[src/rtl/timer_pkg.sv]
// ============================================================================
// Module   : timer_pkg
// Brief    : Shared constants and FSM state type for the timer_counter block.
// Revision : 1.0 - initial release
// ============================================================================
`default_nettype none

package timer_pkg;

  // Word-register selectors, taken from Addr_In[3:2]
  localparam logic [1:0] c_reg_ctrl   = 2'd0;
  localparam logic [1:0] c_reg_preset = 2'd1;
  localparam logic [1:0] c_reg_count  = 2'd2;

  localparam int c_ctrl_en      = 0;
  localparam int c_ctrl_mode_lo = 1;
  localparam int c_ctrl_mode_hi = 2;
  localparam int c_ctrl_im      = 3;

  localparam logic [1:0] c_mode_oneshot = 2'b00;
  localparam logic [1:0] c_mode_reload  = 2'b01;

  typedef enum logic [1:0] {
    ST_IDLE = 2'd0,
    ST_LOAD = 2'd1,
    ST_CNT  = 2'd2,
    ST_INT  = 2'd3
  } timer_state_t;

endpackage

`default_nettype wire

[src/rtl/timer_counter.sv]
// ============================================================================
// Module   : timer_counter
// Brief    : Memory-mapped 32-bit down-counting timer with maskable IRQ.
//            Define TIMER_AUTORELOAD_EN to enable MODE 01 auto-reload.
// Revision : 1.0 - initial release
// ============================================================================
`default_nettype none

module timer_counter
  import timer_pkg::*;
(
  input  logic        clk,
  input  logic        reset,
  input  logic [3:0]  Addr_In,
  input  logic        WE,
  input  logic [31:0] Data_In,
  output logic [31:0] Data_Out,
  output logic        IRQ
);

  logic [3:0]   r_ctrl;
  logic [31:0]  r_preset;
  logic [31:0]  r_count;
  logic         r_irq_flag;
  timer_state_t r_state;

  logic [1:0]   w_reg_sel;
  logic         w_ctrl_wr;
  logic         w_preset_wr;
  logic         w_en;
  logic [1:0]   w_mode_eff;
  logic         w_addr_lo_unused;

  assign w_reg_sel        = Addr_In[3:2];
  assign w_addr_lo_unused = ^Addr_In[1:0];
  assign w_ctrl_wr        = WE && (w_reg_sel == c_reg_ctrl);
  assign w_preset_wr      = WE && (w_reg_sel == c_reg_preset);
  assign w_en             = r_ctrl[c_ctrl_en];

`ifdef TIMER_AUTORELOAD_EN
  assign w_mode_eff = (r_ctrl[c_ctrl_mode_hi:c_ctrl_mode_lo] == c_mode_reload)
                      ? c_mode_reload : c_mode_oneshot;
`else
  assign w_mode_eff = c_mode_oneshot;
`endif

  always_ff @(posedge clk) begin
    if (reset) begin
      r_ctrl     <= 4'd0;
      r_preset   <= 32'd0;
      r_count    <= 32'd0;
      r_irq_flag <= 1'b0;
      r_state    <= ST_IDLE;
    end else begin
      case (r_state)
        ST_IDLE: begin
          if (w_en) r_state <= ST_LOAD;
        end
        ST_LOAD: begin
          r_count <= r_preset;
          r_state <= ST_CNT;
        end
        ST_CNT: begin
          if (!w_en) begin
            r_state <= ST_IDLE;
          end else if (r_count > 32'd1) begin
            r_count <= r_count - 32'd1;
          end else begin
            r_count    <= 32'd0;
            r_irq_flag <= 1'b1;
            r_state    <= ST_INT;
          end
        end
        ST_INT: begin
          if (w_mode_eff == c_mode_reload) r_irq_flag <= 1'b0;
          else                             r_ctrl[c_ctrl_en] <= 1'b0;
          r_state <= ST_IDLE;
        end
        default: r_state <= ST_IDLE;
      endcase

      // Bus writes come last so a CTRL write overrides the FSM's EN clear
      if (w_ctrl_wr) begin
        r_ctrl     <= Data_In[3:0];
        r_irq_flag <= 1'b0;
      end
      if (w_preset_wr) r_preset <= Data_In;
    end
  end

  always_comb begin
    Data_Out = 32'd0;
    case (w_reg_sel)
      c_reg_ctrl:   Data_Out = {28'd0, r_ctrl};
      c_reg_preset: Data_Out = r_preset;
      c_reg_count:  Data_Out = r_count;
      default:      Data_Out = 32'd0;
    endcase
  end

  assign IRQ = r_ctrl[c_ctrl_im] & r_irq_flag;

endmodule

`default_nettype wire

[config.mk]
export PLATFORM = ihp-sg13g2
export DESIGN_NAME = timer_counter
export DESIGN_NICKNAME = d
export VERILOG_FILES = /design/src/rtl/timer_pkg.sv /design/src/rtl/timer_counter.sv
export SDC_FILE = /design/constraint.sdc
export NUM_CORES = 1
export LEC_CHECK = 0
export BUFFER_PORTS_ARGS = -buffer_cell sg13g2_buf_1
export CORE_MARGIN = 22
export CORE_UTILIZATION = 45
export CTS_CLUSTER_SIZE = 5
export DETAILED_ROUTE_END_ITERATION = 7
export PLACE_DENSITY = 0.7
export RECOVER_POWER = 100
export REMOVE_ABC_BUFFERS = 1
export SYNTH_ARGS = -nofsm -noshare
export SYNTH_HDL_FRONTEND = slang
export SYNTH_SLANG_ARGS = --single-unit
export TNS_END_PERCENT = 1
[constraint.sdc]
create_clock -name clk -period 1.8 [get_ports clk]
set_input_delay 0.27 -clock clk [delete_from_list [all_inputs] [get_ports clk]]
set_output_delay 0.27 -clock clk [all_outputs]
set_load 0.01 [all_outputs]
==> results of run 1 <==
how the worst max path moves through the flow:
stage                            startpoint                  endpoint  slack (ns)
detailed placement  r_state[0]$_SDFFE_PP0P_  r_count[12]$_SDFFE_PP0P_        0.29
CTS                 r_count[3]$_SDFFE_PP0P_  r_count[10]$_SDFFE_PP0P_        0.27
finish              r_count[1]$_SDFFE_PP0P_   r_count[3]$_SDFFE_PP0P_        0.24
global route        r_state[0]$_SDFFE_PP0P_  r_count[12]$_SDFFE_PP0P_        0.11
global placement    r_count[1]$_SDFFE_PP0P_  r_count[10]$_SDFFE_PP0P_        0.32
floorplan           r_state[1]$_SDFFE_PP0P_  r_count[11]$_SDFFE_PP0P_       -0.12
kinds of logic after synthesis:
kind of cell / after synthesis / share of synthesized area (%)
xor gates and xnor gates: 6 / 1.05
AOI/OAI and AO/OA: 205 / 25.1
DFF: 71 / 42.0
other: 1 / 0.0875
and+or+nand+nor: 194 / 21.2
muxes: 1 / 0.219
buffers and inverters: 116 / 10.4
final cells by class:
type	count	area [µm²]	share of cell area (%)
flip-flops and latches	71	3480	36.2
clock buffers	17	392	4.08
inverters	58	316	3.28
tie cells	71	515	5.36
multi-input cells	406	3900	40.5
repair buffers	133	965	10.0
clock inverters	9	49.0	0.510
power breakdown:
group,switching (mW),internal (mW)
combinational,0.243,0.127
sequential,0.0287,2.19
clock,0.456,0.685
total,0.728,3.00
state kept, by name, summed over array words and instances (netlist names):
signal,count
r_count,32
r_preset,32
r_ctrl,4
r_state,2
r_irq_flag,1
stage by stage:
stage / power (mW) / cell area (µm²) / worst slack [ns] / util (%)
after floorplan: 2.46 / 8250 / -0.124 / -
after global placement: 2.60 / 9230 / 0.319 / 51.5
after detailed placement: 2.61 / 9230 / 0.292 / 51.5
after CTS: 3.75 / 9670 / 0.275 / 54.0
after global routing: 3.86 / 9610 / 0.113 / 53.7
final: 3.73 / 9610 / 0.238 / 53.7
metal layers:
layer,vias to the layer above,wire length [µm]
Metal5,-,9
Metal4,2,696
Metal3,159,8260
Metal2,2046,9960
Metal1,2369,-
synth_stat cells, types with 3 or more instances:
cell	instances
a21o_1	23
nor4_2	6
buf_8	4
nor3_2	3
nor3_1	13
nor2_1	11
buf_2	17
nor2b_1	9
nand2_1	89
a221oi_1	14
nand3b_1	4
nand3_1	12
inv_1	58
dfrbpq_1	71
nand2b_1	8
buf_4	4
or2_1	4
a22oi_1	33
nor4_1	9
a21oi_1	73
xnor2_1	6
and2_1	11
buf_1	33
o21ai_1	62
nand4_1	5
and4_1	3
worst max-delay path, stage by stage, from the launching register on:
cell	delay, ns
dfrbpq_1	0.23
nor4_1	0.33
and4_1	0.27
a21o_1	0.22
buf_1	0.21
o21ai_1	0.10
nor2b_1	0.09
==> out/metrics.cfg, run 1 <==
[grt]
grt_usage_pct=8.10
grt.overflow.total=0
busiest_layer=Metal2
antenna_found_initial=0
gr-usage-metal4_pct=0.0143
use_metal3_pct=12.5
metal2_usage_pct=20.9
grt_max_degree=17
grt_pass1_vias=4557
grt_pass1_wl_mm=29.6

[setup_path]
arrival_ns=1.78
r2r-end=r_count[3]$_SDFFE_PP0P_
worstPathRequired_ns=2.02
reg2reg_from=r_count[1]$_SDFFE_PP0P_
end_kind=register
r2r.worst_path.cells=6
worstSetupPathType=register to register
ff2ff_setup_slack_ns=0.24
cp-start-kind=register
cp_max_fo=7

[floorplanning]
well_tap_count=0
die_area_mm2=0.0323
design.core.area_mm2=0.0179
die_w_um=180
initial_core_util_pct=46.3
chipHeight_um=180
row_count=35
top_level_ports=72

[timing]
skew_ns=0.00542
hold_slack_ns=0.0971
tightest_slew_ns=0.329
max_freq_ghz=0.640
setup_violations=0
period_needed_ns=1.56
maxSlewHeadroom_pct=86.9
rsz0062_at_grt=no
finalCritPeriodShare_pct=86.8
hold_viol_final=0
drv_fanout=1
fin_setup_tns_ns=0
slew_viol_final=0

[flow_run]
maxCapViolCount=0

[cells_and_area]
drive_gt1_share_pct=2.75
most-common-layout-cells=133 x buf_1, 90 x nand2_1, 73 x a21oi_1
syn2layout_area_growth_pct=15.9
final_common_cell=buf_1
nFillCells=1073
final_nets=797
antenna_cells=0
final_cells=765

[worst_hold_path]
min_from=Data_In[20]
holdPathStages=3
hp-class=input port to register
min_to=r_preset[20]$_SDFFE_PP0P_

[outcome]
violations=fanout limit
status=complete, but fails checks

[synth]
synth_warnings=1
ys_ff_latch=71
synth_top_area_cell=dfrbpq_1
synth_top_cell_area_share_pct=42.0
netlist_instances=594
syn_avg_cell_area_um2=14.0
syn-cell-area_mm2=0.00829
ys.flop_type=dfrbpq_1
yosys-top-cells-area=dfrbpq_1 42%, a21oi_1 8.0%, nand2_1 7.8%, o21ai_1 6.8%, a22oi_1 4.3%
yosysSeqAreaShare_pct=42.0
synth_cell_types=32

[placed_design]
place.gp.congestion=0.507
dp.cells=739
portBuffers=69
hpwl_mm=15.1

[clocking]
cts_buffers=17
insertion_delay_ns=0.34
post_cts_resized=0
clkSinkCount=71
hold_buffers=0
cts.clk_slew.worst_paths_ns=0.03
clockBufferDepth=2
cts_tree=built
root_buffer=buf_4
cts_setup_buffers=0
cts.htree.levels=4

[drt]
wl_per_cell_um=24.7
drt_iter0_markers=235
via_per_inst=5.98
drc=0
antenna_left=0
wl_mm=18.9
vias=4576
firstDrtPassIters=5

[power_and_ir_drop]
powerDensity_mw_per_mm2=388
p_leak_nw=549
max-vdd-ir-drop_mv=4.28

Power figures use the tool's default switching activity.
==> run 2, diff against run 1 <==
--- a/config.mk
+++ b/config.mk
@@ -12,2 +12,3 @@
 export DETAILED_ROUTE_END_ITERATION = 7
+export GPL_ROUTABILITY_DRIVEN = 1
 export PLACE_DENSITY = 0.7
@@ -15,2 +16,3 @@
 export REMOVE_ABC_BUFFERS = 1
+export SLEW_MARGIN = 10
 export SYNTH_ARGS = -nofsm -noshare
==> constraint.sdc (replaced) <==
create_clock -name clk -period 1.8 [get_ports clk]
set_input_delay 0.09 -clock clk [delete_from_list [all_inputs] [get_ports clk]]
set_output_delay 0.09 -clock clk [all_outputs]
set_load 0.01 [all_outputs]
==> run 2 against run 1 <==
The flow still finishes with violations (fanout limit). Sequential share of layout area is 1.6 points lower. Wire length is 1.0% lower. Non-clock buffer count is 23 higher. Sequential cell count stayed put. Utilization is 2.6 points higher. Register-to-register slack hardly changed. Fmax is 0.56% lower. Sequential power hardly changed. Cell count is 3.0% higher. Critical endpoint is now r_count[10]$_SDFFE_PP0P_. Largest power group unchanged.
==> out/metrics.cfg, run 2 (same netlist as run 1, synthesis figures left out) <==
[power_and_ir_drop]
combPwrFrac_pct=10.7  ; +0.8 points
clockPowerShare_pct=30.5  ; about the same
p_int_mw=3.03  ; +1.1%
p_leak_nw=533  ; -2.8%
power.switching_mw=0.732  ; +0.54%
max-vdd-ir-drop_mv=10.2  ; +140%
swShare_pct=19.4  ; -0.091 points
powerDensity_mw_per_mm2=374  ; -3.6%
total_power_mw=3.76  ; +1.0%
seqPwrFrac_pct=58.8  ; -0.6 points

[clocking]
cts_buffers=17  ; unchanged
post_cts_resized=0  ; unchanged
cts_setup_buffers=0  ; unchanged
insertion_delay_ns=0.34  ; about the same
root_buffer=buf_4
clockBufferDepth=2  ; unchanged
clkSinkCount=71  ; unchanged
cts.htree.levels=4  ; unchanged
cts_tree=built
cts.clk_slew.worst_paths_ns=0.03  ; about the same

[worst_hold_path]
hp-class=input port to register

[cells_and_area]
nFillCells=1033  ; -3.7%
final_nets=820  ; +2.9%
syn2layout_area_growth_pct=21.5
final_common_cell=buf_1
drive_gt1_share_pct=2.79  ; +0.047 points
top_regs=r_count: 32 flops, r_preset: 32 flops, r_ctrl: 4 flops
stdcell_area_mm2=0.0101  ; +4.8%
most-common-layout-cells=123 x buf_1, 90 x nand2_1, 73 x a21oi_1
antenna_cells=0  ; unchanged
utilization_pct=56.2  ; +2.6 points

[setup_path]
crit_chain=nor4_2, nand2_1, buf_1, nor3_1, o21ai_1, a221oi_1
slowest_stage=nor4_2
critical_path.top_delay_family=simple AND/OR/NAND/NOR gates
worstSetupPathType=register to register
reg2reg_from=r_count[4]$_SDFFE_PP0P_
end_kind=register
r2r-end=r_count[10]$_SDFFE_PP0P_
cp_max_fo=7  ; unchanged
worstPathRequired_ns=2.00  ; -0.02 ns
path_buf_inv=1  ; unchanged
cp-start-kind=register
arrival_ns=1.77  ; about the same
crit_path_max_incr_delay_ns=0.29  ; -0.04 ns
r2r.worst_path.cells=6  ; unchanged
ff2ff_setup_slack_ns=0.23  ; about the same
crit_end=r_count[10]$_SDFFE_PP0P_
crit_start=r_count[4]$_SDFFE_PP0P_
path_depth=6  ; unchanged

[timing]
slew_viol_final=0  ; unchanged
finalCritPeriodShare_pct=87.2  ; +0.49 points
skew_ns=0.0141  ; +0.00872 ns
rsz0062_at_grt=no
hold_viol_final=0  ; unchanged
tightest_slew_ns=0.383  ; +0.0539 ns
max_freq_ghz=0.637  ; -0.56%
drv_fanout=1  ; unchanged
period_needed_ns=1.57  ; +0.00874 ns
setup_violations=0  ; unchanged
maxSlewHeadroom_pct=84.7  ; -2.1 points

[placed_design]
place.gp.congestion=0.508  ; +0.20%
hpwl_mm=14.6  ; -3.3%
place_area_mm2=0.00916  ; -0.71%
portBuffers=69  ; unchanged

[floorplanning]
design.core.area_mm2=0.0179  ; unchanged
die_w_um=180  ; unchanged
top_level_ports=72  ; unchanged
row_count=35  ; unchanged
chipHeight_um=180  ; unchanged
die_area_mm2=0.0323  ; unchanged
initial_core_util_pct=46.3  ; unchanged
well_tap_count=0  ; unchanged

[drt]
wl_mm=18.7  ; -1.0%
firstDrtPassIters=4  ; -1
antenna_left=0  ; unchanged
via_per_inst=5.90  ; -1.4%
vias=4649  ; +1.6%
wl_per_cell_um=23.8  ; -3.9%
drc=0  ; unchanged
drt_iter0_markers=248  ; +5.5%

[grt]
grt_max_degree=17  ; unchanged
grt_pass1_vias=4661  ; +2.3%
grt_pass1_wl_mm=29.9  ; +0.97%
antenna_found_initial=0  ; unchanged
grt_usage_pct=8.12  ; +0.019 points
gr-usage-metal4_pct=0.371  ; +0.36 points
use_metal3_pct=12.7  ; +0.20 points
metal2_usage_pct=20.4  ; -0.53 points
busiest_layer=Metal2
grt.overflow.total=0  ; unchanged

[outcome]
violations=fanout limit
status=complete, but fails checks

[flow_run]
maxCapViolCount=0  ; unchanged

run 2: worst min-delay path, cell delays in order:
cell	delay, ns
buf_1	0.09
nor3_1	0.07
nand2_1	0.04
a21oi_1	0.05
run 2: what timing repair did:
item / CTS / global route
hold buffers: 32 / 0
endpoints found under the hold margin: 36 / 0
endpoints found under the setup margin: 0 / 0
run 2: worst min path at each step:
stage | start | cells past startpoint | end | slack (ns)
finish | Addr_In[2] | 4 | r_ctrl[3]$_SDFFE_PP0P_ | 0.05
global route | WE | 5 | r_ctrl[3]$_SDFFE_PP0P_ | 0.08
CTS | Addr_In[2] | 4 | r_ctrl[3]$_SDFFE_PP0P_ | 0.01
detailed placement | Data_In[7] | 3 | r_preset[7]$_SDFFE_PP0P_ | 0.26
global placement | Data_In[28] | 3 | r_preset[28]$_SDFFE_PP0P_ | 0.25
floorplan | reset | 1 | r_count[31]$_SDFFE_PP0P_ | 0.14
run 2: stage by stage:
step           cells  TNS (ns)  setup slack [ns]  hold WS [ns]
2_1_floorplan    606    -0.321            -0.124         0.143
3_3_place_gp     730         0             0.306         0.254
3_5_place_dp     730         0             0.259         0.260
4_1_cts          788         0             0.243        0.0113
5_1_grt          788         0             0.119        0.0846
6_report         788         0             0.230        0.0455
run 2: metal layers:
metal   wire length, µm  share of wire, %  vias to the layer above
Metal1                -                 -                     2418
Metal5                2             0.011                        -
Metal4              722               3.9                        2
Metal2             9700                52                     2076
Metal3             8310                44                      153
run 2: cell type report:
type	count	area [µm²]	share of cell area, %
clock buffer	17	392	3.89
tie	71	515	5.12
sequential	71	3480	34.5
inverter	58	316	3.13
multi-input combinational	406	3900	38.7
timing repair buffer	156	1420	14.1
clock inverter	9	49.0	0.486
run 2: power by group through the flow:
stage	combinational, mW	sequential (mW)	clock (mW)
after floorplan	0.234	2.23	0
after global placement	0.356	2.24	0
after detailed placement	0.365	2.24	0
after CTS	0.409	2.21	1.17
after global routing	0.447	2.22	1.23
final	0.403	2.21	1.15
==> run 3, diff against run 2 <==
- REMOVE_ABC_BUFFERS: 1 -> not set
==> run 3 against run 2 <==
The flow still finishes with violations (fanout limit). Design area is 0.61% higher. Register-to-register slack worse by 0.02 ns. First-iteration DRC count is 18% lower. Global-route usage is 0.16 points higher. Largest cell class unchanged. Highest routed layer is now Metal4.
==> out/metrics.cfg, run 3 (same netlist as run 1, synthesis figures left out) <==
[outcome]
status=complete, but fails checks
violations=fanout limit

[power_and_ir_drop]
p_int_mw=3.04  ; +0.20%
power.switching_mw=0.733  ; +0.14%
swShare_pct=19.4  ; about the same
max-vdd-ir-drop_mv=4.00  ; -61%
combPwrFrac_pct=10.9  ; +0.2 points
seqPwrFrac_pct=58.7  ; about the same
clockPowerShare_pct=30.4  ; about the same
total_power_mw=3.77  ; +0.19%
p_leak_nw=528  ; -1.0%
powerDensity_mw_per_mm2=372  ; -0.42%

[timing]
setup_ws_ns=0.205  ; -0.0246 ns
maxSlewHeadroom_pct=88.0  ; +3.3 points
setup_violations=0  ; unchanged
drv_fanout=1  ; unchanged
tightest_slew_ns=0.301  ; -0.0822 ns
slew_viol_final=0  ; unchanged
finalCritPeriodShare_pct=88.6  ; +1.4 points
hold_slack_ns=0.0597  ; +0.0142 ns
fin_setup_tns_ns=0  ; unchanged
max_freq_ghz=0.627  ; -1.5%
hold_viol_final=0  ; unchanged
rsz0062_at_grt=no
skew_ns=0.00681  ; -0.00733 ns
period_needed_ns=1.59  ; +0.0246 ns

[floorplanning]
chipHeight_um=180  ; unchanged
initial_core_util_pct=46.3  ; unchanged
well_tap_count=0  ; unchanged
die_area_mm2=0.0323  ; unchanged
design.core.area_mm2=0.0179  ; unchanged
row_count=35  ; unchanged
die_w_um=180  ; unchanged
top_level_ports=72  ; unchanged

[grt]
grt.overflow.total=0  ; unchanged
grt_max_degree=17  ; unchanged
grt_pass1_wl_mm=30.6  ; +2.6%
antenna_found_initial=0  ; unchanged
grt_usage_pct=8.28  ; +0.16 points
grt_pass1_vias=4819  ; +3.4%

[clocking]
cts.clk_slew.worst_paths_ns=0.03  ; about the same
hold_buffers=32  ; unchanged
clockBufferDepth=2  ; unchanged
insertion_delay_ns=0.34  ; about the same
cts_buffers=17  ; unchanged
post_cts_resized=0  ; unchanged
cts_setup_buffers=0  ; unchanged
cts.htree.levels=4  ; unchanged
root_buffer=buf_4
clkSinkCount=71  ; unchanged
cts_tree=built

[drt]
wl_mm=19.3  ; +3.0%
wl_metal3_mm=8.78  ; +5.8%
antenna_left=0  ; unchanged
wl_per_cell_um=24.3  ; +2.3%
drt_iter0_markers=203  ; -18%
dr_wl_metal4_um=833  ; +15%
via_per_inst=5.98  ; +1.3%
firstDrtPassIters=4  ; unchanged
vias=4739  ; +1.9%
wl_metal2_mm=9.68  ; -0.27%
drc=0  ; unchanged

[cells_and_area]
final_common_cell=buf_1
syn2layout_area_growth_pct=22.2
antenna_cells=0  ; unchanged
top_regs=r_count: 32 flops, r_preset: 32 flops, r_ctrl: 4 flops
drive_gt1_share_pct=3.15  ; +0.36 points
final_nets=825  ; +0.61%
most-common-layout-cells=128 x buf_1, 90 x nand2_1, 73 x a21oi_1

[setup_path]
cp_max_fo=7  ; unchanged
worstSetupPathType=register to register
slowest_stage=nand2_1
arrival_ns=1.79  ; +0.02 ns
end_kind=register
cp-start-kind=register
worstPathRequired_ns=2.00  ; about the same
crit_path_max_incr_delay_ns=0.33  ; +0.04 ns
crit_chain=nor4_2, nand2_1, buf_2, nor3_1, o21ai_1, a221oi_1

[placed_design]
post-place-ws_ns=0.309  ; +0.0507 ns
hpwl_mm=14.8  ; +1.8%
place.gp.congestion=0.525  ; +3.3%
portBuffers=69  ; unchanged

[worst_hold_path]
hp-class=input port to register

[flow_run]
maxCapViolCount=0  ; unchanged

## run 3: cell types whose count changed in the layout (fill, tap and decap cells not counted), sizes merged
| cell | change |
|---|---|
| buf | +5 |
## run 3: per-layer routing
layer,part of all wire [%],GRT usage (%)
Metal5,0,0
Metal2,50,20.3
Metal4,4.3,0.200
Metal3,46,13.4
## run 3: path summary, 6_finish.rpt
path | start | end | slack, ns | cells past startpoint
setup / recovery | r_count[3]$_SDFFE_PP0P_ | r_count[19]$_SDFFE_PP0P_ | 0.21 | 6
hold / removal | reset | r_count[18]$_SDFFE_PP0P_ | 0.06 | 4
setup reg to reg | r_count[3]$_SDFFE_PP0P_ | r_count[19]$_SDFFE_PP0P_ | 0.21 | 6
hold reg to reg | r_ctrl[1]$_SDFFE_PP0P_ | r_ctrl[1]$_SDFFE_PP0P_ | 0.31 | 2
## run 3: critical path, delay by kind of cell (launching register included)
| kind | cells | cell delay [ns] |
|---|---|---|
| buf+inv | 1 | 0.20 |
| simple gates | 3 | 0.77 |
| flops | 1 | 0.22 |
| compound gates | 2 | 0.26 |
## run 3: area by class of cell
class | instances | area [µm²]
Multi-Input combinational cell | 406 | 3920
Timing Repair Buffer | 161 | 1460
Clock buffer | 17 | 392
Sequential cell | 71 | 3480
Fill cell | 1029 | 7770
Clock inverter | 9 | 49.0
Inverter | 58 | 316
Tie cell | 71 | 515
## run 3: power groups by stage
stage | sequential, mW | clock [mW] | combinational (mW)
after detailed placement | 2.24 | 0 | 0.364
after global routing | 2.22 | 1.25 | 0.452
after floorplan | 2.22 | 0 | 0.281
after global placement | 2.24 | 0 | 0.356
final | 2.22 | 1.15 | 0.411
after CTS | 2.21 | 1.17 | 0.408
## run 3: through the flow
step	cell area, µm²	util (%)	instances
after floorplan	8800	-	664
after global placement	9200	51.3	735
after detailed placement	9200	51.3	735
after CTS	10200	56.7	793
after global routing	10100	56.6	793
final	10100	56.6	793
